File: config.mk
export PLATFORM = asap7
export DESIGN_NAME = turn_signal_conditioner
export DESIGN_NICKNAME = d
export VERILOG_FILES = /design/src/rtl/turn_signal_conditioner.sv
export SDC_FILE = /design/constraint.sdc
export NUM_CORES = 1
export LEC_CHECK = 0
export BUFFER_PORTS_ARGS = -buffer_cell BUFx3_ASAP7_75t_R
export CORE_MARGIN = 1
export CORE_UTILIZATION = 61
export CORNER = BC
export DETAILED_ROUTE_END_ITERATION = 7
export HOLD_SLACK_MARGIN = 12.0
export PLACE_DENSITY = 0.8
export SETUP_SLACK_MARGIN = 40.0
export SYNTH_ARGS = -nofsm -noshare
export SYNTH_HDL_FRONTEND = slang
export SYNTH_SLANG_ARGS = --single-unit
File: constraint.sdc
# times in ps, capacitances in fF
create_clock -name clk -period 245 [get_ports clk]
set_clock_uncertainty 15 [all_clocks]
set_input_delay 12.25 -clock clk [delete_from_list [all_inputs] [get_ports clk]]
set_output_delay 12.25 -clock clk [all_outputs]
set_load 2 [all_outputs]
File: src/rtl/turn_signal_conditioner.sv
// Input conditioner for the tail-light sequencer: synchronises, debounces and edge-detects the
// left/right/hazard controls, then latches presses into held turn/hazard request levels.
module turn_signal_conditioner #(
  parameter int unsigned DEBOUNCE_CYCLES = 250000,
  parameter int unsigned CNT_W           = 18,
  parameter int unsigned LATCH_MODE      = 1
) (
  input  logic clk,
  input  logic reset,
  input  logic left_btn,
  input  logic right_btn,
  input  logic hazard_btn,
  output logic left,
  output logic right,
  output logic left_press,
  output logic right_press,
  output logic hazard_press
);

  localparam logic [CNT_W-1:0] CntMax = CNT_W'(DEBOUNCE_CYCLES - 1);

  // Channel bit order throughout: 0 = left, 1 = right, 2 = hazard.
  localparam int unsigned ChLeft   = 0;
  localparam int unsigned ChRight  = 1;
  localparam int unsigned ChHazard = 2;

  typedef enum logic [1:0] {StIdle, StLeftOn, StRightOn, StHazard} state_e;

  logic [2:0]       raw;
  logic [2:0]       sync_meta_q;
  logic [2:0]       sync_q;
  logic [2:0]       stable_q;
  logic [2:0]       stable_dly_q;
  logic [2:0]       press_q;
  logic [CNT_W-1:0] cnt_q [3];
  state_e           state_q;
  state_e           state_d;

  assign raw = {hazard_btn, right_btn, left_btn};

  always_ff @(posedge clk) begin
    if (reset) begin
      sync_meta_q  <= '0;
      sync_q       <= '0;
      stable_q     <= '0;
      stable_dly_q <= '0;
      press_q      <= '0;
      for (int i = 0; i < 3; i++) cnt_q[i] <= '0;
    end else begin
      sync_meta_q  <= raw;
      sync_q       <= sync_meta_q;
      stable_dly_q <= stable_q;
      press_q      <= stable_q & ~stable_dly_q;
      // Any agreement restarts the count, so only an unbroken disagreement run flips the level.
      for (int i = 0; i < 3; i++) begin
        if (sync_q[i] == stable_q[i]) begin
          cnt_q[i] <= '0;
        end else if (cnt_q[i] == CntMax) begin
          stable_q[i] <= sync_q[i];
          cnt_q[i]    <= '0;
        end else begin
          cnt_q[i] <= cnt_q[i] + CNT_W'(1);
        end
      end
    end
  end

  always_comb begin
    state_d = state_q;
    if (LATCH_MODE == 0) begin
      state_d = StIdle;
    end else if (press_q[ChHazard]) begin
      state_d = (state_q == StHazard) ? StIdle : StHazard;
    end else if (press_q[ChLeft] && !press_q[ChRight]) begin
      unique case (state_q)
        StIdle:    state_d = StLeftOn;
        StLeftOn:  state_d = StIdle;
        StRightOn: state_d = StLeftOn;
        StHazard:  state_d = StHazard;
        default:   state_d = StIdle;
      endcase
    end else if (press_q[ChRight] && !press_q[ChLeft]) begin
      unique case (state_q)
        StIdle:    state_d = StRightOn;
        StRightOn: state_d = StIdle;
        StLeftOn:  state_d = StRightOn;
        StHazard:  state_d = StHazard;
        default:   state_d = StIdle;
      endcase
    end
  end

  always_ff @(posedge clk) begin
    if (reset) begin
      state_q <= StIdle;
      left    <= 1'b0;
      right   <= 1'b0;
    end else begin
      state_q <= state_d;
      if (LATCH_MODE != 0) begin
        left  <= (state_d == StLeftOn) || (state_d == StHazard);
        right <= (state_d == StRightOn) || (state_d == StHazard);
      end else begin
        left  <= stable_q[ChLeft] | stable_q[ChHazard];
        right <= stable_q[ChRight] | stable_q[ChHazard];
      end
    end
  end

  assign left_press   = press_q[ChLeft];
  assign right_press  = press_q[ChRight];
  assign hazard_press = press_q[ChHazard];

endmodule

Word level (Yosys, flattened, before mapping)

Memories as Yosys holds them, arrays and structs flattened.
Index checks and enable logic that the tools add are counted.

Flip-flop bits (word level): 19
Input bits: 5
Output and inout port bits: 5
Bits in writable memories: 54
Memories kept: 1

Memory list:

| memory | words | bits a word | rd ports | clocked after memory_dff | wr ports | line | source |
|---|---|---|---|---|---|---|---|
| cnt_q  | 3     | 18          | 3        | 0                        | 3        | 35   | `logic [CNT_W-1:0] cnt_q [3];` |

Add/subtract/negate cells: 3
Eq/ne operators: 12
Bitwise operators: 14
Reductions and logical operators: 12
Multiplexer cells: 50

Operators by type and width:

| cell                                                | count |
|---|---|
| 2-to-1 mux 18 bit                                   | 9 |
| adder 18 x 1 -> 18 bit, second input constant       | 3 |
| equality test 18 bit, second input constant         | 3 |
| 2-to-1 mux 1 bit                                    | 35 |
| one-hot mux 2 bit (3 select lines)                  | 2 |
| bitwise OR 1 bit                                    | 9 |
| equality test 2 bit, second input constant          | 4 |
| 2-to-1 mux 2 bit                                    | 4 |
| AND reduction 2 bit                                 | 3 |
| equality test 2 x 1 -> 1 bit, second input constant | 2 |
| OR reduction 2 bit                                  | 2 |
| bitwise AND 3 bit                                   | 1 |
| equality test 1 bit                                 | 3 |
| NOT 1 bit                                           | 3 |
| NOT 3 bit                                           | 1 |
| logical AND 1 bit                                   | 2 |
| zero test 1 bit                                     | 2 |
| zero test 2 bit                                     | 1 |
| logical OR 1 bit                                    | 2 |

Longest topological paths before layout

Gate-level depths: netlist of the first run.

Depth after elaboration: 8
Gate-level depth with buffers: 6

Least setup slack after synthesis of the first run

Ideal clock, no wire load.

Path kind: register to register
Start point: memory cnt_q[2][0]
End point: memory cnt_q[2][10]
Arrival: 174.6 ps
Required time: 215.1 ps
Stages on the path, launching flop included: 6
Library setup time: 14.9 ps
Path slack: 40.5 ps
Cell sequence: DFFHQNx1 OR5x1 BUFx3 OR5x1 XOR2x2 AND2x4

RTL lines:

| item               | line |
|---|---|
| start: declaration | 35 |

==> summary.md, run 1 <==
| Metric | Value |
|---|---|
| Sequential cell area | `20.73 um2` |
| Largest net degree at the start of global routing | `18` |
| Final period util | `81.12%` |
| WL/cell | `1.515 um` |
| Drt first pass iters | `3` |
| Pwr Density | `between 10,000 and 15,000 nW/um2` |
| Kind of critical path | `flip-flop to flip-flop` |
| # nets final | `367` |
| Relative slew slack | `85.46%` |
| Period minus WS final | `around 200 ps` |
| Total number of vias | `2,844` |
| Bufs and invs on worst path | `0` |
| Cell row count | `31` |
| ANT cells | `0` |
| Most frequent cells after synthesis | `DFFHQNx1 (71), AND3x1 (25), NAND2x1 (25), OR3x1 (25)` |
| GRT Total Usage | `7.535%` |
| P&R area growth vs syn | `12.90%` |
| Synth Net Count | `325` |
| Max-slew violations | `0` |
| Finished Cell Area | `~51 um2` |
| H-tree levels | `3` |
| Fill cells | `~340` |
| Die height | `between 10 and 15 um` |
| Critical Path Sink Type | `flip-flop` |
| Clock-pin slew on the worst setup and hold paths | `between 20 and 30 ps` |
| Die Wd | `10.64 um` |
| Max-cap viol count | `0` |
| Area occupied by multi-input gates | `23.02 um2` |
| Area after DPL | `47.30 um2` |
| CP delay by family, top | `simple AND/OR/NAND/NOR gates` |
| # DRC | `0` |
| GP Congestion | `0.5301` |
| Mapped Area | `45.55 um2` |
| Yosys cell types | `30` |
| Critical path arrival | `222 ps` |
| Worst slew pin tran | `46.54 ps` |
| Final Util | `a little under three quarters` |
| CTS max path bufs | `2` |
| Top post-synthesis cells by area | `DFFHQNx1 (45%), OAI21x1 (5.4%), AND3x1 (4.8%), NAND2x1 (4.8%), OR3x1 (4.8%)` |
| DP HPWL | `424.6 um` |
| Pleak | `approximately 31 nW` |
| Slowest Stage Delay on Critical Path | `between 40 and 50 ps` |
| CP Max Fanout | `4` |
| Max VDD drop | `4.269 mV` |
| R2R setup slack | `roughly 46 ps` |
| Worst-path cell chain | `OR5x2 -> OR5x1 -> XOR2x2 -> AND2x4` |
| Syn. warnings | `1` |
| Number of global-route vias before repair | `2,710` |
| Startpoint types | `flip-flop` |
| Core area | `between 70 and 80 um2` |
| Post-synth top area share | `45.45%` |
| Full die area | `113.2 um2` |
| Post-DRT Antenna Nets | `0` |
| Worst-Skew Late Latency | `around 46 ps` |
| Final setup viols | `0` |
| Synth Instances | `320` |
| Seq cells post-synth | `71` |
| Iter 0 DRT Violations | `between 100 and 150` |
| Io pins | `10` |
| Top_reg_cell synth | `DFFHQNx1` |
| Hold violation count in the final report | `0` |
| Tot Pwr | `0.0007273 W` |
| Area leader, netlist | `DFFHQNx1` |
| Hold crit path type | `flip-flop to flip-flop` |
| First-pass GRT wire length | `1.126 mm` |
| Fraction of registers with async set/reset | `0%` |
| Worst Path Required | `about 270 ps` |
| Most frequent cell after synthesis | `DFFHQNx1` |
| Port Buffer Count | `9` |
| CTS tree | `done` |
| Setup TNS | `0 ps` |
| Root Driver | `BUFx2` |
| CTS Sinks | `71` |
| Sequential share of the synthesized area | `45.45%` |
| Slowest-stage cell, CP | `DFFHQNx1` |
| Unrepaired setup endpoints after global routing | `false` |
| Fmax | `5.031 GHz` |
| Final global-route overflow total | `0` |
| Status | `finished, final reports clean` |
| WL final | `650 um` |
| Initial Utilization | `63.38%` |
| Share of cells above drive strength 1 | `37.87%` |
| Avg Vias per Cell | `between 6 and 7` |
| Avg Inst Size Synth | `0.1423 um2` |
| CTS buffer count | `9` |
==> sequential cells by signal (all words and copies together), names as in the netlist <==
name	cells
stable_q	3
stable_dly_q	3
sync_q	3
right	1
state_q	1
sync_meta_q	3
press_q	3
cnt_q	54
==> worst paths after layout <==
| kind | from | end | cells past startpoint |
|---|---|---|---|
| max | cnt_q[2][3] | cnt_q[2][10] | 4 |
| min | sync_meta_q[1] | sync_q[1] | 1 |
| max reg2reg | cnt_q[2][3] | cnt_q[2][10] | 4 |
| min reg2reg | sync_meta_q[1] | sync_q[1] | 1 |
==> cell type report <==
class,count,share of cell area (%)
flip-flops and latches,71,40.32
well taps,62,3.516
multi-input cells,215,44.77
repair buffers,41,6.493
clock buffers,12,2.183
clock inverters,4,0.6238
inverters,24,2.098
==> cell families after synthesis <==
| logic type | synth area share [%] |
|---|---|
| buffers and inverters | 4.609 |
| xor gates and xnor gates | 5.282 |
| DFF | 45.45 |
| and+or+nand+nor | 31.05 |
| AOI/OAI and AO/OA | 13.60 |
==> report_power, final <==
group,switching [W],internal (W),total [W]
combinational,0.00000908,0.0000132,0.0000223
clock,0.000162,0.000106,0.000268
sequential,0.00000153,0.000435,0.000437
==> metrics by stage <==
step	worst slack, ps	std cells	hold WS, ps
2_1_floorplan	40.52	320	-0.5967
4_1_cts	41.93	423	15.76
3_5_place_dp	29.34	382	10.36
3_3_place_gp	32.65	382	10.16
6_report	46.24	429	15.91
5_1_grt	42.90	429	16.25
==> layout by cell type (no fill, tap or decap), types with 3 or more instances in the layout <==
cell / netlist / layout
BUFx3: 7 / 19
OR5x1: 9 / 6
NAND2x1: 25 / 25
XOR2x2: 12 / 12
NOR2x1: 7 / 7
NOR3x1: 5 / 5
AND2x2: 23 / 23
OR4x1: 13 / 13
OR3x1: 25 / 24
OR5x2: 0 / 3
XNOR2x2: 3 / 3
OA211x2: 15 / 15
INVx3: 1 / 4
OA31x2: 3 / 4
OAI21x1: 21 / 21
INVx1: 23 / 23
BUFx2: 2 / 30
DFFHQNx1: 71 / 69
AND3x1: 25 / 25
AO21x1: 4 / 4
OR2x2: 10 / 10
==> metal layers <==
metal	track usage (%)	part of all wire [%]	up-vias	wire (um)
M7	0	0	-	0
M6	0	0	0	0
M5	1.763	1.5	0	10
M4	2.849	5.5	12	36
M3	15.30	51	92	329
M2	16.68	42	1534	275
M1	-	-	1206	-
==> timing repair <==
item                                    in CTS  in global routing
hold buffers                                21                  0
resized for setup                            3                  3
endpoints found under the hold margin       22                  0
endpoints found under the setup margin       6                 11
setup buffers                                4                  5
pin swaps                                    1                  2
gates cloned                                 0                  1
Power figures use the tool's default switching activity.
==> inputs of run 2 (changes only) <==
Clock period 245 ps to 200 ps, I/O delays scaled along.
==> run 2 against run 1 <==
Non-clock buffer count grew 79. Die area is the same. Global-route usage grew 1.7 points. Critical path type unchanged. Largest cell class unchanged. Largest power group unchanged.
==> summary.md, run 2 (synthesis results as in run 1) <==
| Metric | Value |
|---|---|
| Status | `finished, final reports clean` |
| Pwr Density | `15,760 nW/um2 (+11%)` |
| Worst-Skew Late Latency | `48 ps (about the same)` |
| Critical path arrival | `214 ps (-8 ps)` |
| Sw Ratio | `22.59% (-1.1 points)` |
| Tot Pwr | `0.0009442 W (+30%)` |
| Hold violation count in the final report | `0 (unchanged)` |
| Critical Path Sink Type | `flip-flop` |
| Biggest register | `cnt_q` |
| First-pass GRT wire length | `1.345 mm (+19%)` |
| GRT Total Usage | `9.232% (+1.7 points)` |
| M4 routed WL | `66 um (+83%)` |
| Max-slew violations | `0 (unchanged)` |
| Unrepaired setup endpoints after global routing | `true` |
| CP Max Fanout | `5 (+1)` |
| P_int | `0.0007309 W (+32%)` |
| Reg2reg end | `cnt_q[2][10]` |
| Max reg flops | `54 (unchanged)` |
| WL final | `852 um (+31%)` |
| CTS max path bufs | `2 (unchanged)` |
| Cell row count | `31 (unchanged)` |
| Reg2reg start | `cnt_q[2][2]` |
| Cell depth of the worst min-delay path | `7 (+6)` |
| Psw | `0.0002133 W (+24%)` |
| Worst Path Required | `225 ps (-44 ps)` |
| DP HPWL | `481.4 um (+13%)` |
| Final global-route overflow total | `0 (unchanged)` |
| Length of routed M3 wiring | `441 um (+34%)` |
| # nets final | `445 (+21%)` |
| Clock power share | `39.7% (+2.9 points)` |
| Final setup viols | `0 (unchanged)` |
| ANT cells | `0 (unchanged)` |
| Wl on M2 | `330 um (+20%)` |
| H-tree levels | `3 (unchanged)` |
| # DRC | `0 (unchanged)` |
| Area occupied by multi-input gates | `23.75 um2 (+3.2%)` |
| Largest net degree at the start of global routing | `13 (-5)` |
| Period minus WS final | `189.6 ps (-9.153 ps)` |
| Most frequent cells in the layout | `BUFx3 (86), DFFHQNx1 (67), BUFx2 (33)` |
| Worst slew pin tran | `38.52 ps (-8.017 ps)` |
| Post-DRT Antenna Nets | `0 (unchanged)` |
| Finished Cell Area | `59.89 um2 (+16%)` |
| GP Congestion | `0.5315 (+0.26%)` |
| Max VDD drop | `6.667 mV (+56%)` |
| Pleak | `45.50 nW (+46%)` |
| Core area | `71.86 um2 (unchanged)` |
| P&R area growth vs syn | `31.50%` |
| Number of global-route vias before repair | `3,112 (+15%)` |
| Die Wd | `10.64 um (unchanged)` |
| Die height | `10.64 um (unchanged)` |
| R2R depth | `4 (unchanged)` |
| Startpoint types | `flip-flop` |
| Final period util | `94.80% (+14 points)` |
| Comb power frac | `3.6% (+0.5 points)` |
| R2R setup slack | `10 ps (-36 ps)` |
| Clock-pin slew on the worst setup and hold paths | `28 ps (about the same)` |
| Fill cells | `272 (-19%)` |
| Io pins | `10 (unchanged)` |
| WL/cell | `1.680 um (+11%)` |
| Fmax | `5.274 GHz (+4.8%)` |
| Area after DPL | `50.88 um2 (+7.6%)` |
| Port Buffer Count | `9 (unchanged)` |
| CTS buffer count | `9 (unchanged)` |
| Kind of critical path | `flip-flop to flip-flop` |
| Hold crit path type | `input port to flip-flop` |
| Seq pwr share | `56.7% (-3.4 points)` |
| Full die area | `113.2 um2 (unchanged)` |
| CTS tree | `done` |
| Drt first pass iters | `4 (+1)` |
| CTS Sinks | `71 (unchanged)` |
| Worst hold endpoint | `sync_meta_q[1]` |
| Iter 0 DRT Violations | `56 (-58%)` |
| Share of cells above drive strength 1 | `49.44% (+12 points)` |
| Total number of vias | `3,367 (+18%)` |
| Initial Utilization | `63.38% (unchanged)` |
| Most common cell after layout, fill and taps aside | `BUFx3` |
| Sequential cell area | `20.76 um2 (+0.14%)` |
| Root Driver | `BUFx2` |
| Relative slew slack | `87.96% (+2.5 points)` |
| Hold wc startpoint | `right_btn` |
| Max-cap viol count | `0 (unchanged)` |
| Avg Vias per Cell | `6.641 (+0.18%)` |
[run 2: worst max path at each step]
stage	startpoint	to	depth (start not counted)
floorplan	cnt_q[2][0]	cnt_q[2][10]	5
global placement	cnt_q[2][2]	cnt_q[2][10]	4
detailed placement	cnt_q[2][2]	cnt_q[2][10]	4
CTS	cnt_q[2][0]	cnt_q[2][12]	4
global route	cnt_q[2][2]	cnt_q[2][10]	4
finish	cnt_q[2][2]	cnt_q[2][10]	4
[run 2: cell type report]
cell class | count | area share, %
clock buffer | 12 | 2.337
clock inverter | 4 | 0.4869
inverter | 24 | 1.801
multi-input combinational | 214 | 39.65
sequential | 71 | 34.66
tap | 62 | 3.019
timing repair buffer | 120 | 18.04
[run 2: critical path, stage by stage (launching register included)]
cell and delay [ps]:
DFFHQNx1 44, OR5x1 43, OR5x1 40, XOR2x2 28, AND2x4 13
[run 2: per-layer routing]
layer	up-vias	track usage, %	share of wire, %
M5	0	2.138	1.6
M6	0	0	0
M3	152	19.61	52
M2	1844	20.12	39
M4	14	2.777	7.7
M7	-	0	0
M1	1357	-	-
[run 2: power by group through the flow]
stage	Clock, W	Sequential [W]	Combinational (W)
floorplan	0	0.000557	0.0000146
global placement	0	0.000557	0.0000189
detailed placement	0	0.000557	0.0000191
CTS	0.000376	0.000535	0.0000317
global route	0.000394	0.000536	0.0000349
finish	0.000375	0.000535	0.0000340
[run 2: metrics by stage]
step / hold WS (ps) / TNS (ps) / utilization [%] / setup slack [ps] / cells
after floorplan: -2.847 / -5.283 / - / -3.860 / 320
after global placement: 7.995 / 0 / 70.81 / 6.988 / 415
after detailed placement: 8.091 / 0 / 70.81 / 6.189 / 415
after CTS: 14.95 / 0 / 80.93 / 11.54 / 491
after global routing: 12.48 / 0 / 83.34 / 7.545 / 507
final: 15.53 / 0 / 83.34 / 10.40 / 507
[run 2: what timing repair did]
action,in CTS,in global routing
cloned,2,1
gates resized for setup,14,5
setup endpoints to repair,52,53
pin swaps,31,27
hold endpoints to repair,22,0
setup buffers,36,15
hold buffers,22,0
==> inputs of run 3 (changes only) <==
==> constraint.sdc (replaced) <==
# times in ps, capacitances in fF
create_clock -name clk -period 200 [get_ports clk]
set_clock_uncertainty 15 [all_clocks]
set_input_delay 30 -clock clk [delete_from_list [all_inputs] [get_ports clk]]
set_output_delay 30 -clock clk [all_outputs]
set_load 2 [all_outputs]
==> run 3 against run 2 <==
Clock power is 13% lower. Critical path depth unchanged. Critical endpoint is now cnt_q[2][12]. Total power fell by 5.3%. Non-clock buffer count down 2.
==> summary.md, run 3 (synthesis results as in run 1) <==
| Metric | Value |
|---|---|
| CTS buffer count | `9 (unchanged)` |
| Critical path arrival | `215 ps (about the same)` |
| Worst-path cell chain | `OR5x1 -> OR4x2 -> XOR2x2 -> AND2x2` |
| Hold violation count in the final report | `0 (unchanged)` |
| Slowest Stage Delay on Critical Path | `44 ps (about the same)` |
| CP delay by family, top | `simple AND/OR/NAND/NOR gates` |
| Port Buffer Count | `9 (unchanged)` |
| Hold crit path type | `flip-flop to flip-flop` |
| Reg2reg end | `cnt_q[2][12]` |
| Final period util | `95.41% (+0.61 points)` |
| Setup TNS | `0 ps (unchanged)` |
| Pleak | `45.25 nW (-0.55%)` |
| Clock-pin slew on the worst setup and hold paths | `27 ps (about the same)` |
| Psw | `0.0002174 W (+1.9%)` |
| First-pass GRT wire length | `1.363 mm (+1.3%)` |
| Slowest-stage cell, CP | `DFFHQNx1` |
| # DRC | `0 (unchanged)` |
| Seq pwr share | `59.9% (+3.2 points)` |
| GRT Total Usage | `9.369% (+0.14 points)` |
| CTS Sinks | `71 (unchanged)` |
| Final global-route overflow total | `0 (unchanged)` |
| M3 Use GR | `20.16% (+0.56 points)` |
| Io pins | `10 (unchanged)` |
| Startpoint types | `flip-flop` |
| Root Driver | `BUFx2` |
| Grt M4 use | `2.633% (-0.14 points)` |
| Worst Path Required | `224 ps (about the same)` |
| CTS tree | `done` |
| Final setup viols | `0 (unchanged)` |
| Max-cap viol count | `0 (unchanged)` |
| Comb power frac | `3.4% (-0.2 points)` |
| Max-slew violations | `0 (unchanged)` |
| P_int | `0.0006766 W (-7.4%)` |
| WL/cell | `1.634 um (-2.8%)` |
| Largest net degree at the start of global routing | `13 (unchanged)` |
| ANT cells | `0 (unchanged)` |
| Bufs and invs on worst path | `0 (unchanged)` |
| Most common cell after layout, fill and taps aside | `BUFx3` |
| Avg Vias per Cell | `6.497 (-2.2%)` |
| R2R setup slack | `9 ps (about the same)` |
| H-tree levels | `3 (unchanged)` |
| Post-DRT Antenna Nets | `0 (unchanged)` |
| Total number of vias | `3,281 (-2.6%)` |
| Iter 0 DRT Violations | `71 (+27%)` |
| Clock power share | `36.7% (-3.0 points)` |
| Drt first pass iters | `3 (-1)` |
| DP HPWL | `483.8 um (+0.50%)` |
| Sw Ratio | `24.31% (+1.7 points)` |
| Worst-Skew Late Latency | `47 ps (about the same)` |
| Area after DPL | `50.83 um2 (-0.11%)` |
| Initial Utilization | `63.38% (unchanged)` |
| Share of cells above drive strength 1 | `49.66% (+0.22 points)` |
| Cell row count | `31 (unchanged)` |
| Worst slew pin tran | `39.29 ps (+0.7693 ps)` |
| Number of global-route vias before repair | `3,116 (+0.13%)` |
| R2R depth | `4 (unchanged)` |
| Reg2reg start | `cnt_q[2][2]` |
| GP Congestion | `0.5267 (-0.90%)` |
| Full die area | `113.2 um2 (unchanged)` |
| Die Wd | `10.64 um (unchanged)` |
| Die height | `10.64 um (unchanged)` |
| WL final | `825 um (-3.2%)` |
| CP startpoint | `cnt_q[2][2]` |
| Status | `finished, final reports clean` |
| CTS max path bufs | `2 (unchanged)` |
| Critical Path Sink | `cnt_q[2][12]` |
| Finished Cell Area | `59.49 um2 (-0.68%)` |
| # nets final | `443 (-0.45%)` |
| Max reg flops | `54 (unchanged)` |
| Max VDD drop | `4.545 mV (-32%)` |
| P&R area growth vs syn | `30.60%` |
| CP Max Fanout | `5 (unchanged)` |
| Kind of critical path | `flip-flop to flip-flop` |
| Core area | `71.86 um2 (unchanged)` |
| Period minus WS final | `190.8 ps (+1.221 ps)` |
| Pwr Density | `15,030 nW/um2 (-4.7%)` |
| Crit path depth | `4 (unchanged)` |
| GR Util M2 | `20.02% (-0.099 points)` |
| Most frequent cells in the layout | `BUFx3 (93), DFFHQNx1 (68), BUFx2 (26)` |
| Fmax | `5.240 GHz (-0.64%)` |
| Critical Path Sink Type | `flip-flop` |
| Relative slew slack | `87.72% (-0.24 points)` |
| Layer with the highest usage | `M3` |
| Biggest register | `cnt_q` |
| Unrepaired setup endpoints after global routing | `true` |
==> run 3: area by class of cell <==
type,count,area (um2)
clock inverters,4,0.3353
fillers,284,12.38
multi-input cells,214,23.81
well taps,62,1.808
inverters,24,1.094
repair buffers,118,10.61
flip-flops and latches,71,20.75
clock buffers,12,1.079
==> run 3: repair_timing <==
action | in CTS | in global routing
resized for setup | 20 | 0
hold buffers | 13 | 3
setup endpoints to repair | 57 | 57
endpoints found under the hold margin | 18 | 3
pin swaps | 32 | 19
cloned | 2 | 0
setup buffers | 45 | 13
==> run 3: worst min-delay path by stage <==
stage,from,endpoint,slack (ps),cells past startpoint
6_report,sync_meta_q[2],sync_q[2],18,1
5_1_grt,reset,sync_q[0],17,5
3_5_place_dp,sync_meta_q[0],sync_q[0],18,1
4_1_cts,hazard_btn,sync_meta_q[2],12,5
2_1_floorplan,left_btn,sync_meta_q[0],17,1
3_3_place_gp,sync_meta_q[1],sync_q[1],18,1
==> run 3: metrics by stage <==
stage / power, W / util (%) / setup slack (ps) / hold slack [ps] / cells
final: 0.0008940 / 82.78 / 9.176 / 18.03 / 505
after global routing: 0.0009111 / 82.78 / 6.145 / 16.68 / 505
after CTS: 0.0008891 / 80.89 / 11.07 / 12.03 / 489
after detailed placement: 0.0005764 / 70.72 / 3.786 / 18.16 / 413
after global placement: 0.0005761 / 70.72 / 6.350 / 18.12 / 413
after floorplan: 0.0005719 / - / -3.860 / 17.15 / 320
==> run 3: routing by layer <==
metal  vias up  routed length, um
M7           -                  0
M6           0                  0
M5           0                 12
M4          12                 53
M3         122                442
M2        1794                316
M1        1353                  -
==> run 3: power groups by stage <==
stage	clock network, W	registers [W]	logic [W]
2_1_floorplan	0	0.000557	0.0000146
3_5_place_dp	0	0.000557	0.0000194
4_1_cts	0.000325	0.000535	0.0000286
6_report	0.000328	0.000535	0.0000303
5_1_grt	0.000344	0.000536	0.0000313
3_3_place_gp	0	0.000557	0.0000192
==> run 3: worst register-to-register path, stage by stage, from the launching register on <==
cell	delay, ps
DFFHQNx1	44
OR5x1	44
OR4x2	41
XOR2x2	27
AND2x2	14
